File: src/rtl/video_timing_gen_pkg.sv
// Shared raster timing constants and position types for the 640x480@60 video path.
package video_timing_gen_pkg;

  localparam int unsigned COORD_W     = 10;

  localparam int unsigned H_VISIBLE   = 640;
  localparam int unsigned H_FRONT     = 16;
  localparam int unsigned H_SYNC      = 96;
  localparam int unsigned H_BACK      = 48;

  localparam int unsigned V_VISIBLE   = 480;
  localparam int unsigned V_FRONT     = 10;
  localparam int unsigned V_SYNC      = 2;
  localparam int unsigned V_BACK      = 33;

  localparam logic        SYNC_ACTIVE = 1'b0;

  localparam int unsigned H_TOTAL     = H_VISIBLE + H_FRONT + H_SYNC + H_BACK;
  localparam int unsigned V_TOTAL     = V_VISIBLE + V_FRONT + V_SYNC + V_BACK;

  typedef struct packed {
    logic [COORD_W-1:0] x;
    logic [COORD_W-1:0] y;
  } pixel_pos_t;

  // Half-open window test [lo, hi) used for the sync pulse placement.
  function automatic logic in_window(input logic [COORD_W-1:0] v,
                                     input logic [COORD_W-1:0] lo,
                                     input logic [COORD_W-1:0] hi);
    return (v >= lo) && (v < hi);
  endfunction

endpackage

File: src/rtl/video_timing_gen_wrap.sv
// Modulo-(MAX+1) counter. Clear parks the count on MAX so the following
// advance lands on 0; the advance value is exposed combinationally.
module wrap_counter #(
  parameter int unsigned WIDTH = 10,
  parameter int unsigned MAX   = 799
) (
  input  logic             clk,
  input  logic             en,
  input  logic             clear,
  output logic [WIDTH-1:0] count,
  output logic [WIDTH-1:0] next_count,
  output logic             wrap
);

  localparam logic [WIDTH-1:0] MAX_V = WIDTH'(MAX);
  localparam logic [WIDTH-1:0] ONE_V = WIDTH'(1);

  logic [WIDTH-1:0] count_r;

  // Advance value and terminal-count flag, independent of en.
  always_comb begin
    wrap       = (count_r == MAX_V);
    next_count = wrap ? {WIDTH{1'b0}} : (count_r + ONE_V);
  end

  // Count register: clear has priority, otherwise advance when enabled.
  always_ff @(posedge clk) begin
    if (clear) begin
      count_r <= MAX_V;
    end else if (en) begin
      count_r <= next_count;
    end else begin
      count_r <= count_r;
    end
  end

  assign count = count_r;

endmodule

File: src/rtl/video_timing_gen.sv
// Raster timing generator: current/look-ahead coordinates, sync strobes,
// visible-area flags, line/frame pulses and a frame counter.
module video_timing_gen #(
  parameter int unsigned H_VISIBLE   = video_timing_gen_pkg::H_VISIBLE,
  parameter int unsigned H_FRONT     = video_timing_gen_pkg::H_FRONT,
  parameter int unsigned H_SYNC      = video_timing_gen_pkg::H_SYNC,
  parameter int unsigned H_BACK      = video_timing_gen_pkg::H_BACK,
  parameter int unsigned V_VISIBLE   = video_timing_gen_pkg::V_VISIBLE,
  parameter int unsigned V_FRONT     = video_timing_gen_pkg::V_FRONT,
  parameter int unsigned V_SYNC      = video_timing_gen_pkg::V_SYNC,
  parameter int unsigned V_BACK      = video_timing_gen_pkg::V_BACK,
  parameter logic        SYNC_ACTIVE = video_timing_gen_pkg::SYNC_ACTIVE
) (
  input  logic       pixel_clk,
  input  logic       reset_n,
  input  logic       pix_en,
  output logic [9:0] pixel_x,
  output logic [9:0] pixel_y,
  output logic [9:0] next_pixel_x,
  output logic [9:0] next_pixel_y,
  output logic       hsync,
  output logic       vsync,
  output logic       video_on,
  output logic       next_video_on,
  output logic       line_start,
  output logic       frame_start,
  output logic [7:0] frame_count
);

  import video_timing_gen_pkg::*;

  localparam int unsigned H_TOTAL = H_VISIBLE + H_FRONT + H_SYNC + H_BACK;
  localparam int unsigned V_TOTAL = V_VISIBLE + V_FRONT + V_SYNC + V_BACK;

  // The coordinate counters are 10 bits wide.
  if ((H_TOTAL > 1024) || (V_TOTAL > 1024)) begin : g_bad_totals
    $error("video_timing_gen: H_TOTAL/V_TOTAL exceed 10-bit counter range");
  end

  localparam logic [9:0] H_VIS_V     = 10'(H_VISIBLE);
  localparam logic [9:0] V_VIS_V     = 10'(V_VISIBLE);
  localparam logic [9:0] HS_START_V  = 10'(H_VISIBLE + H_FRONT);
  localparam logic [9:0] HS_END_V    = 10'(H_VISIBLE + H_FRONT + H_SYNC);
  localparam logic [9:0] VS_START_V  = 10'(V_VISIBLE + V_FRONT);
  localparam logic [9:0] VS_END_V    = 10'(V_VISIBLE + V_FRONT + V_SYNC);

  logic       clear_s;
  logic       v_en_s;
  logic       h_wrap_s;
  logic       v_wrap_s;
  logic [9:0] x_s;
  logic [9:0] y_s;
  logic [9:0] x_inc_s;
  logic [9:0] y_inc_s;
  pixel_pos_t next_pos_s;
  logic       next_vis_s;
  logic       next_hsync_s;
  logic       next_vsync_s;
  logic       next_line_s;
  logic       next_frame_s;

  logic       hsync_r;
  logic       vsync_r;
  logic       video_on_r;
  logic       line_start_r;
  logic       frame_start_r;
  logic [7:0] frame_count_r;

  assign clear_s = ~reset_n;
  assign v_en_s  = pix_en & h_wrap_s;

  wrap_counter #(.WIDTH(10), .MAX(H_TOTAL - 1)) u_h_counter (
    .clk        (pixel_clk),
    .en         (pix_en),
    .clear      (clear_s),
    .count      (x_s),
    .next_count (x_inc_s),
    .wrap       (h_wrap_s)
  );

  wrap_counter #(.WIDTH(10), .MAX(V_TOTAL - 1)) u_v_counter (
    .clk        (pixel_clk),
    .en         (v_en_s),
    .clear      (clear_s),
    .count      (y_s),
    .next_count (y_inc_s),
    .wrap       (v_wrap_s)
  );

  // Position after the next enabled edge and the flags it implies; reset
  // parks the counters on the last pixel, so this reads (0,0) during reset.
  always_comb begin
    next_pos_s.x = x_inc_s;
    next_pos_s.y = h_wrap_s ? y_inc_s : y_s;
    next_vis_s   = (next_pos_s.x < H_VIS_V) && (next_pos_s.y < V_VIS_V);
    next_hsync_s = in_window(next_pos_s.x, HS_START_V, HS_END_V) ? SYNC_ACTIVE : ~SYNC_ACTIVE;
    next_vsync_s = in_window(next_pos_s.y, VS_START_V, VS_END_V) ? SYNC_ACTIVE : ~SYNC_ACTIVE;
    next_line_s  = (next_pos_s.x == 10'd0);
    next_frame_s = next_line_s && (next_pos_s.y == 10'd0);
  end

  // Flags registered from the next position so they line up with the counters.
  always_ff @(posedge pixel_clk) begin
    if (!reset_n) begin
      hsync_r       <= ~SYNC_ACTIVE;
      vsync_r       <= ~SYNC_ACTIVE;
      video_on_r    <= 1'b0;
      line_start_r  <= 1'b0;
      frame_start_r <= 1'b0;
      frame_count_r <= 8'hFF;
    end else if (pix_en) begin
      hsync_r       <= next_hsync_s;
      vsync_r       <= next_vsync_s;
      video_on_r    <= next_vis_s;
      line_start_r  <= next_line_s;
      frame_start_r <= next_frame_s;
      frame_count_r <= next_frame_s ? (frame_count_r + 8'd1) : frame_count_r;
    end else begin
      hsync_r       <= hsync_r;
      vsync_r       <= vsync_r;
      video_on_r    <= video_on_r;
      line_start_r  <= line_start_r;
      frame_start_r <= frame_start_r;
      frame_count_r <= frame_count_r;
    end
  end

  assign pixel_x       = x_s;
  assign pixel_y       = y_s;
  assign next_pixel_x  = next_pos_s.x;
  assign next_pixel_y  = next_pos_s.y;
  assign next_video_on = next_vis_s;
  assign hsync         = hsync_r;
  assign vsync         = vsync_r;
  assign video_on      = video_on_r;
  assign line_start    = line_start_r;
  assign frame_start   = frame_start_r;
  assign frame_count   = frame_count_r;

endmodule

File: config.mk
export PLATFORM = asap7
export DESIGN_NAME = video_timing_gen
export DESIGN_NICKNAME = d
export VERILOG_FILES = /design/src/rtl/video_timing_gen_pkg.sv /design/src/rtl/video_timing_gen_wrap.sv /design/src/rtl/video_timing_gen.sv
export SDC_FILE = /design/constraint.sdc
export NUM_CORES = 1
export LEC_CHECK = 0
export ABC_CLOCK_PERIOD_IN_PS = 640
export BUFFER_PORTS_ARGS = -buffer_cell BUFx2_ASAP7_75t_R
export CAP_MARGIN = 30
export CORE_MARGIN = 1.5
export CORE_UTILIZATION = 45
export CORNER = WC
export DETAILED_ROUTE_END_ITERATION = 7
export GPL_ROUTABILITY_DRIVEN = 0
export GPL_TIMING_DRIVEN = 0
export PLACE_DENSITY = 0.72
export SETUP_SLACK_MARGIN = 15.0
export SYNTH_ARGS = -nofsm -noshare
export SYNTH_HDL_FRONTEND = slang
export SYNTH_SLANG_ARGS = --single-unit
File: constraint.sdc
# times in ps, capacitances in fF
create_clock -name pixel_clk -period 640 [get_ports pixel_clk]
set_input_delay 0 -clock pixel_clk [delete_from_list [all_inputs] [get_ports pixel_clk]]
set_output_delay 0 -clock pixel_clk [all_outputs]
set_load 1 [all_outputs]
# Word-level counts from Yosys, hierarchy flattened
# Cells that the tools add are included.
[classes]
addsub = 3
magnitude_cmp = 6
n_eq_ne = 2
n_mux = 5
n_bitwise = 1
reduce_logical = 7
[ops]
columns = ["op", "n"]
rows = [
  ["$mux W10", 3],
  ["$add A10 B1 Y10 const B", 2],
  ["$eq A10 B10 Y1 const B", 2],
  ["$logic_not A10 Y1", 2],
  ["$lt A10 B10 Y1 const B", 2],
  ["$lt A10 B9 Y1 const B", 2],
  ["$ge A10 B10 Y1 const B", 1],
  ["$ge A10 B9 Y1 const B", 1],
  ["$add A8 B1 Y8 const B", 1],
  ["$logic_and A1 B1 Y1", 4],
  ["$mux W1", 2],
  ["$reduce_and A2 Y1", 1],
  ["$and A1 B1 Y1", 1],
]
[word_totals]
ff_bits = 33
input_bits = 3

# Logic depth before layout (Yosys ltp)
# Gate-level depths: netlist of the first run.
[logic_depth]
ltp_word = 6
mapped_depth = 12
ltp_nobuf = 8

# Hierarchy
# From an unflattened synthesis of the first run, not the netlist that was laid out.
[hier_totals]
hier_cells = 310
hier_area_um2 = 37.616
[modules_own_cells]
columns = ["module", "n_inst", "cells_each", "area_each_um2", "seq_area_each_um2"]
rows = [
  ["video_timing_gen", 1, 140, 16.986, 3.791],
  ["wrap_counter (u_v_counter)", 1, 87, 10.541, 2.916],
  ["wrap_counter (u_h_counter)", 1, 83, 10.089, 2.916],
]

# Worst setup path before layout of the first run
# Ideal clock, no wire load.
[synth_timing]
path_type = "register to register"
startpoint = "register u_h_counter.count_r[0] (netlist: u_h_counter.count[0])"
endpoint = "register frame_count_r[4] (netlist: frame_count[4])"
setup_time_ps = 9.2
t_arrival_ps = 675.0
required_ps = 630.8
slack_ps = -44.2
path_stages_with_launch = 12
path_buffers = 3
synth_period_minus_slack_ps = 684.2
path_cell_list = "DFFHQNx1 -> BUFx6f -> OR5x1 -> OR4x1 -> OA211x2 -> BUFx6f -> OR3x1 -> OR5x1 -> OR3x1 -> BUFx6f -> OR3x1 -> AO21x2"
[synth_between]
elab_chain_cells = 5
[synth_lines]
columns = ["element", "line_no", "rtl"]
rows = [
  ["from (decl)", "video_timing_gen_wrap.sv:18", "logic [WIDTH-1:0] count_r;"],
  ["from (signal assigned)", "video_timing_gen_wrap.sv:31", "count_r <= next_count;"],
  ["from (signal assigned)", "video_timing_gen_wrap.sv:33", "count_r <= count_r;"],
  ["$add A10 B1 Y10 or $eq A10 B10 Y1 (tied branches)", "video_timing_gen_wrap.sv:23, video_timing_gen_wrap.sv:22", ""],
  ["$mux W10 (*)", "video_timing_gen_wrap.sv:23", "next_count = wrap ? {WIDTH{1'b0}} : (count_r + ONE_V);"],
  ["named net next_pixel_x[9]", "video_timing_gen.sv:19", "output logic [9:0] next_pixel_x,"],
  ["$logic_not A10 Y1 (*)", "video_timing_gen.sv:98", "next_line_s = (next_pos_s.x == 10'd0);"],
  ["$logic_and A1 B1 Y1 (*)", "video_timing_gen.sv:99", "next_frame_s = next_line_s && (next_pos_s.y == 10'd0);"],
  ["$reduce_and A2 Y1 (no line) (*)", "-", ""],
  ["to (signal assigned)", "video_timing_gen.sv:117", "frame_count_r <= next_frame_s ? (frame_count_r + 8'd1) : frame_count_r;"],
  ["to (signal assigned)", "video_timing_gen.sv:124", "frame_count_r <= frame_count_r;"],
  ["to (decl)", "video_timing_gen.sv:67", "logic [7:0] frame_count_r;"],
]
# Mark *: on every way through the listed nets, which the timed path passes. The rest lies on a longest branch.
# A chain may end at the register's enable or synchronous reset.

# Worst setup path in the final report of the first run
[layout_timing]
startpoint = "register u_h_counter.count_r[2] (netlist: u_h_counter.count[2])"
endpoint = "register frame_count_r[4] (netlist: frame_count[4])"
[layout_between]
elab_chain_cells = 5
[layout_lines]
columns = ["element", "line_no"]
rows = [
  ["$add A10 B1 Y10 or $eq A10 B10 Y1 (tied branches)", "video_timing_gen_wrap.sv:23, video_timing_gen_wrap.sv:22"],
  ["$mux W10 (on tied branches)", "video_timing_gen_wrap.sv:23, video_timing_gen.sv:94"],
  ["$logic_not A10 Y1 (on tied branches)", "video_timing_gen.sv:98, video_timing_gen.sv:99"],
  ["$logic_and A1 B1 Y1 (*)", "video_timing_gen.sv:99"],
  ["$reduce_and A2 Y1 (no line) (*)", "-"],
]
# Every way passes the cells marked *; elsewhere a longest branch is shown, timed or not.

==> reports/metrics.yaml, run 1 <==
status: "finished, violations left"
violations: "setup timing"
vdd_drop_max_mv: 0.9199
syn-cell-area_um2: 32.88
portBuffers: 56
wl_per_cell_um: 1.707
wl_m4_um: 73
fin_worst_skew_ps: 7.909
drtIter0Drc: 43
yosys-top-cells-area: "DFFHQNx1, XNOR2x2, OR3x1"
clock_latency_ps: 80
p_seq_share_pct: 35.6
layout_common_cells: "BUFx2, INVx1, DFFHQNx1"
coreArea_um2: 71.41
setup_tns_ps: -147.9
layout_commonest_cell: "BUFx2"
drtPass1Iterations: 2
cts_sinks: 33
slew-limit-headroom_pct: 71.05
cp_max_fo: 8
yosysWarnings: 1
internal-power_mw: 0.1018
drcViolationCount: 0
clkTransAtPathRegs_ps: 58
slew_viol_final: 0
first_global_vias: 2527
slowest_delay_ps: 112
crit_path_end_kind: "flip-flop"
p_leak_nw: 605.8
drive_gt1_share_pct: 46.03
synth.top_cell.area_share_pct: 29.27
via_count: 2794
clkPwrFrac_pct: 25.7
vias_per_cell: 6.350
max_freq_mhz: 1515
worstPathArrival_ps: 742
setup_viol: 9
cts-root-buf: "BUFx2"
place_inst: 408
path_cells: "OR5x1 -> OR4x1 -> BUFx6f -> BUFx2 -> NAND2x1 -> OAI21x1 -> OR5x1 -> OR3x1 -> BUFx6f -> OR3x1 -> AO21x2"
period_share_pct: 103.1
cts_buffers: 5
dp_hpwl_um: 570.3
cts_tree: "done"
clockBufferDepth: 2
synth_top_area_cell: "DFFHQNx1"
final_hold_viol_count: 0
yosysSeqAreaShare_pct: 29.27
wl_m2_um: 284
grt_usage_pct: 6.715
cp_slowest_cell: "DFFHQNx1"
worst_pin_slew_ps: 92.64
area_growth_syn_to_layout_pct: 27.45
num-nets-final: 380
grt_first_pass_wirelength_um: 1182
dieArea_um2: 133.3
ys_ff_latch: 33
fin_ws_ps: -19.90
drv_cap: 0
ioPinCount: 57
rsz0062_at_grt: "yes"
hold_ws_ps: 25.79
m3_wirelength_um: 367
p_per_area_nw_per_um2: 3612
dieWidth_um: 11.55
synth_cell_types: 26
layout.cells.non_filler: 440
antenna_left: 0
pwr-share-comb_pct: 38.7
start_util_pct: 46.04
period_needed_ps: 659.9
routed_wl_um: 751
n_fill_cell: 431
rows: 31
grt_max_degree: 13
p_sw_share_pct: 32.35
grt_remaining_overflow: 0
ctsHtreeMaxLevel: 2
worstPathRequired_ps: 722
switching_power_mw: 0.04897
startpoint_type: "flip-flop"
die_y_um: 11.55
netlist_instances: 290
diodes: 0
crit_type: "reg2reg"
synth_fp_nets: 293
syn_avg_cell_area_um2: 0.1134
hold_path.class: "in2reg"
[Yosys cell counts]
cell type,n
OAI21x1,12
OR2x2,12
DFFHQNx1,33
AND5x1,2
OA211x2,7
OA21x2,10
AND3x1,10
OR4x1,11
BUFx2,19
OR3x1,25
BUFx6f,4
OR5x1,4
XNOR2x2,15
OA22x2,1
AOI22x1,1
OA33x2,1
NOR3x1,3
AO21x1,19
AOI21x1,1
AO21x2,3
NOR2x1,17
AND2x2,10
XOR2x2,2
INVx1,45
AND4x1,3
NAND2x1,20
[repair_timing]
item,CTS,global route
gates resized for setup,4,6
gates cloned,1,0
setup buffers,16,6
endpoints found under the setup margin,14,12
pin swaps,13,14
hold endpoints to repair,12,1
hold buffers,3,1
[per-layer routing]
metal,GRT usage [%],up-vias,part of all wire [%]
M3,13.08,154,49
M7,0,-,0
M1,-,1126,-
M4,2.364,38,9.7
M6,0,0,0
M2,15.23,1476,38
M5,1.982,0,3.5
[layout make-up]
type	count	area, um^2	area share (%)
Inverter	45	1.968	4.697
Tap cell	62	1.808	4.315
Sequential cell	33	9.623	22.96
Timing Repair Buffer	83	6.255	14.93
Buffer	20	1.881	4.489
Clock buffer	6	0.8019	1.914
Multi-Input combinational cell	189	19.39	46.28
Clock inverter	2	0.1750	0.4175
[state kept, by name (all words and copies together) (netlist names)]
name,cells
u_h_counter.count,10
u_v_counter.count,10
frame_count,8
video_on,1
hsync,1
vsync,1
frame_start,1
line_start,1
[cells by family after synthesis]
| kind of cell | synth area share, % |
|---|---|
| xor gates and xnor gates | 8.293 |
| buffers and inverters | 11.97 |
| and+or+nand+nor | 32.95 |
| AOI/OAI and AO/OA | 17.52 |
| DFF | 29.27 |
[power by group through the flow]
| stage | clock (mW) | combinational (mW) | sequential, mW |
|---|---|---|---|
| after detailed placement | 0 | 0.0532 | 0.0562 |
| after global routing | 0.0407 | 0.0615 | 0.0540 |
| after floorplan | 0 | 0.0400 | 0.0559 |
| after global placement | 0 | 0.0527 | 0.0562 |
| final | 0.0390 | 0.0586 | 0.0538 |
| after CTS | 0.0392 | 0.0566 | 0.0539 |
[final timing paths]
| kind | from | end | slack [ps] | cells after the start |
|---|---|---|---|---|
| hold reg to reg | hsync | hsync | 98 | 2 |
| setup / recovery | u_h_counter.count[2] | frame_count[4] | -20 | 11 |
| hold / removal | pix_en | u_h_counter.count[0] | 26 | 5 |
| setup reg to reg | u_h_counter.count[2] | frame_count[4] | -20 | 11 |
[metrics by stage]
stage	worst slack (ps)	instance area (um^2)	util [%]	power [mW]
5_1_grt	-33.21	41.90	58.68	0.1563
3_3_place_gp	-76.58	38.83	54.37	0.1089
6_report	-19.90	41.90	58.68	0.1514
3_5_place_dp	-78.68	38.83	54.37	0.1094
2_1_floorplan	-43.68	32.94	-	0.09590
4_1_cts	-40.03	41.04	57.47	0.1497
[worst max-delay path, delay by kind of cell, from the launching register on]
family	cells	cell delay (ps)
DFF	1	112
AOI/OAI and AO/OA	2	61
and+or+nand+nor	6	371
buffers and inverters	3	116
No activity file was read; power rests on OpenSTA's default activity.
==> inputs of run 2 (changes only) <==
--- a/config.mk
+++ b/config.mk
@@ -10,2 +10,3 @@
 export CAP_MARGIN = 30
+export CORE_ASPECT_RATIO = 0.9
 export CORE_MARGIN = 1.5
--- a/constraint.sdc
+++ b/constraint.sdc
@@ -4,2 +4,2 @@
 set_output_delay 0 -clock pixel_clk [all_outputs]
-set_load 1 [all_outputs]
+set_load 5 [all_outputs]
==> run 2 against run 1 <==
Compared with the run above:
- the run still ends with setup timing unresolved
- flip-flop and latch count is the same
- total power grew 8.3%
- global-route usage grew 0.060 points
- largest cell class unchanged
==> reports/metrics.yaml, run 2 (synthesized netlist as in run 1, its figures left out) <==
max_freq_mhz: 1504
status: "finished, violations left"
drcViolationCount: 0
place_inst: 404
final_hold_viol_count: 0
multi_input_area_um2: 19.39
regArea_um2: 9.623
start_util_pct: 46.84
period_share_pct: 103.9
grt_first_pass_wirelength_um: 1204
area_growth_syn_to_layout_pct: 27.27
clock_latency_ps: 80
r2r-start: "u_h_counter.count[0]"
period_needed_ps: 664.7
die_y_um: 11.11
cp_max_fo: 8
rsz0062_at_grt: "yes"
coreArea_um2: 70.19
drtIter0Drc: 77
antenna_left: 0
crit_start: "u_h_counter.count[0]"
ctsHtreeMaxLevel: 2
setup_viol: 9
cts_tree: "done"
first_global_vias: 2568
grt_usage_pct: 6.775
layout_commonest_cell: "BUFx2"
vdd_drop_max_mv: 1.467
drtPass1Iterations: 2
clockBufferDepth: 2
diodes: 0
r2r_slack_ps: -25
endpoint: "frame_count[5]"
cts-root-buf: "BUFx2"
r2r_cells: 12
vias_per_cell: 6.341
cts_buffers: 5
p_leak_nw: 607.9
drv_cap: 0
portBuffers: 56
n_fill_cell: 405
hold_ws_ps: 5.937
worstPathRequired_ps: 720
grt_max_degree: 12
worst_pin_slew_ps: 91.99
crit_path_end_kind: "flip-flop"
slew_viol_final: 0
grt_remaining_overflow: 0
rows: 29
drive_gt1_share_pct: 46.17
layout_common_cells: "BUFx2, INVx1, DFFHQNx1"
reg2reg_to: "frame_count[5]"
stdcell_area_um2: 41.84
routed_wl_um: 749
place_ws_ps: -82.16
dieArea_um2: 133.4
hold_path.class: "in2reg"
slew-limit-headroom_pct: 71.25
worstPathArrival_ps: 744
ioPinCount: 57
place_area_um2: 38.78
num-nets-final: 381
startpoint_type: "flip-flop"
clkTransAtPathRegs_ps: 56
dp_hpwl_um: 563.9
via_count: 2771
p_per_area_nw_per_um2: 3917
cts_sinks: 33
dieWidth_um: 12.01
final_util_pct: 59.62
layout.cells.non_filler: 437
fin_ws_ps: -24.71
fin_worst_skew_ps: 9.125
violations: "setup timing"
wl_per_cell_um: 1.714
crit_type: "reg2reg"
## run 2: changes by cell type in the layout (fill, tap and decap cells not counted)
cell     change
BUFx6f       +2
BUFx12f      -1
BUFx2        -1
BUFx3        +1
BUFx4f       +1
INVx5        -1
## run 2: area by class of cell
class                   instances  area share, %
multi-input cells             189          46.34
flip-flops and latches         33          23.00
repair buffers                 84          15.26
inverters                      45          4.704
plain buffers                  20          4.286
well taps                      58          4.042
clock buffers                   7          2.195
clock inverters                 1         0.1742
## run 2: worst min path at each step
stage	from	to	cells past startpoint
after global routing	reset_n	u_h_counter.count[3]	4
after CTS	pix_en	u_h_counter.count[1]	4
final	reset_n	u_h_counter.count[3]	4
after detailed placement	reset_n	frame_count[0]	3
after global placement	reset_n	frame_count[0]	3
after floorplan	reset_n	frame_count[0]	2
## run 2: worst max-delay path, cell delays in order, from the launching register on
cell	delay, ps
DFFHQNx1	96
BUFx6f	35
OR5x1	67
OR4x1	75
BUFx6f	41
BUFx6f	28
NOR2x2	12
XNOR2x2	53
OR4x1	72
OR3x1	63
BUFx6f	36
OR3x1	44
AO21x2	38
## run 2: layer usage
layer	GRT usage (%)	wire [um]
M2	14.83	304
M3	13.45	353
M4	2.730	67
M5	1.824	24
M6	0	0
M7	0	0
## run 2: timing repair
item                                    in CTS  in global routing
hold buffers                                 2                  1
endpoints found under the setup margin      14                 11
setup buffers                               16                  8
gates cloned                                 1                  0
gates resized for setup                      8                  4
endpoints found under the hold margin       12                  1
pin swaps                                   15                 19
## run 2: per-stage QoR
step	TNS (ps)	power, mW
finish	-149.1	0.1639
CTS	-276.6	0.1630
global route	-241.5	0.1690
global placement	-544.2	0.1216
detailed placement	-583.8	0.1222
floorplan	-644.0	0.1086
## run 2: where the power goes
part	internal [mW]	switching (mW)	total [mW]
sequential	0.0513	0.00246	0.0538
clock	0.0212	0.0178	0.0390
combinational	0.0309	0.0397	0.0711
==> inputs of run 3 (changes only) <==
- ABC_CLOCK_PERIOD_IN_PS: 640 -> not set
- PLACE_DENSITY: 0.72 -> 0.71
- SYNTH_HIERARCHICAL: not set -> 1
- SYNTH_MINIMUM_KEEP_SIZE: not set -> 0
==> run 3 against run 2 <==
Compared with the run above:
- the run still ends with setup timing unresolved
- sequential power up 1%
- worst hold slack improved by 12 ps
- area after synthesis grew 14%
- via count increased by 8.8%
- synthesized cell count rose by 6.6%
- clock-buffer cell count increased by 1
- first-iteration DRC count grew 1.3%
- flip-flop and latch count unchanged
- sequential share of layout area decreased by 2.2 points
- cell count rose by 3.7%
- maximum frequency about the same
==> reports/metrics.yaml, run 3 <==
grt_usage_pct: 6.912
hold_ws_ps: 17.91
dieWidth_um: 12.63
worst_pin_slew_ps: 180.3
period_needed_ps: 665.2
first_global_vias: 2882
place_inst: 426
diodes: 0
layout_common_cells: "BUFx2, INVx1, DFFHQNx1"
layout.cells.non_filler: 453
area_growth_syn_to_layout_pct: 23.63
vdd_drop_max_mv: 1.386
fin_ws_ps: -25.16
cts_buffers: 5
start_util_pct: 46.70
drtPass1Iterations: 3
final_util_pct: 57.74
grt_max_degree: 15
drtIter0Drc: 78
netlist_instances: 309
place_ws_ps: -38.11
cp_max_fo: 5
ctsHtreeMaxLevel: 2
via_count: 3014
rows: 31
worstPathRequired_ps: 698
rsz0062_at_grt: "yes"
p_per_area_nw_per_um2: 4034
slew_viol_final: 0
drv_cap: 0
max_freq_mhz: 1503
drive_gt1_share_pct: 48.59
num-nets-final: 393
final_hold_viol_count: 0
antenna_left: 0
portBuffers: 55
hold_path.class: "in2reg"
setup_viol: 10
ioPinCount: 57
yosysWarnings: 34
startpoint_type: "flip-flop"
violations: "setup timing"
clkTransAtPathRegs_ps: 55
fin_worst_skew_ps: 8.649
drcViolationCount: 0
clockBufferDepth: 2
slew-limit-headroom_pct: 43.64
synth_fp_nets: 312
worstPathArrival_ps: 723
grt_first_pass_wirelength_um: 1353
p_leak_nw: 697.6
crit_type: "reg2reg"
coreArea_um2: 80.45
cts_tree: "done"
dieArea_um2: 147.4
period_share_pct: 103.9
syn_avg_cell_area_um2: 0.1216
cts-root-buf: "BUFx2"
vias_per_cell: 6.653
stdcell_area_um2: 46.45
layout_commonest_cell: "BUFx2"
status: "finished, violations left"
wl_per_cell_um: 1.832
cts_sinks: 33
place_area_um2: 43.81
syn-cell-area_um2: 37.57
die_y_um: 11.67
grt_remaining_overflow: 0
clock_latency_ps: 78
routed_wl_um: 830
dp_hpwl_um: 621.8
crit_path_end_kind: "flip-flop"
==> run 3: worst max-delay path: stages (launching register included) <==
cell and delay (ps):
DFFHQNx2 106, BUFx6f 35, OR4x2 77, NOR2x1 25
AND3x1 44, BUFx6f 33, NOR2x2 16, OR4x1 55
OR5x1 102, BUFx6f 45, OR3x1 48, OA31x2 40
OAI21x1 18
==> run 3: stage by stage <==
| stage | setup TNS, ps | total power [mW] |
|---|---|---|
| after CTS | -223.3 | 0.1865 |
| after detailed placement | -265.7 | 0.1488 |
| after global routing | -312.9 | 0.1935 |
| final | -163.2 | 0.1874 |
| after global placement | -252.1 | 0.1485 |
| after floorplan | -438.0 | 0.1324 |
==> run 3: final timing paths <==
kind	start	to	slack [ps]	depth (start not counted)
setup / recovery	u_h_counter/count[0]	frame_count[7]	-25	12
hold / removal	reset_n	frame_count[6]	18	5
setup reg to reg	u_h_counter/count[0]	frame_count[7]	-25	12
hold reg to reg	u_h_counter/count[8]	u_h_counter/count[8]	91	1
==> run 3: repair_timing <==
action,CTS,global route
pin swaps,11,10
hold buffers,5,0
hold endpoints to repair,6,0
gates resized for setup,6,3
setup buffers,10,4
setup endpoints to repair,12,17
cloned,1,0
==> run 3: area by class of cell <==
class / count / area, um^2
repair buffers: 75 / 5.701
fillers: 473 / 34.00
multi-input cells: 210 / 23.69
well taps: 62 / 1.808
clock buffers: 8 / 0.8019
flip-flops and latches: 33 / 9.637
inverters: 42 / 1.910
plain buffers: 23 / 2.901
==> run 3: report_power, final <==
part | total, mW | switching [mW] | internal [mW] | leakage [nW]
Sequential | 0.0546 | 0.00278 | 0.0517 | 101
Clock | 0.0331 | 0.0173 | 0.0158 | 12.7
Combinational | 0.0997 | 0.0557 | 0.0434 | 584
==> run 3: per-layer routing <==
| metal | wire [um] | global-route usage (%) | part of all wire (%) |
|---|---|---|---|
| M3 | 410 | 14.62 | 49 |
| M4 | 59 | 2.072 | 7.1 |
| M2 | 332 | 15.04 | 40 |
| M5 | 27 | 1.479 | 3.3 |
| M6 | 0 | 0 | 0 |
| M7 | 0 | 0 | 0 |
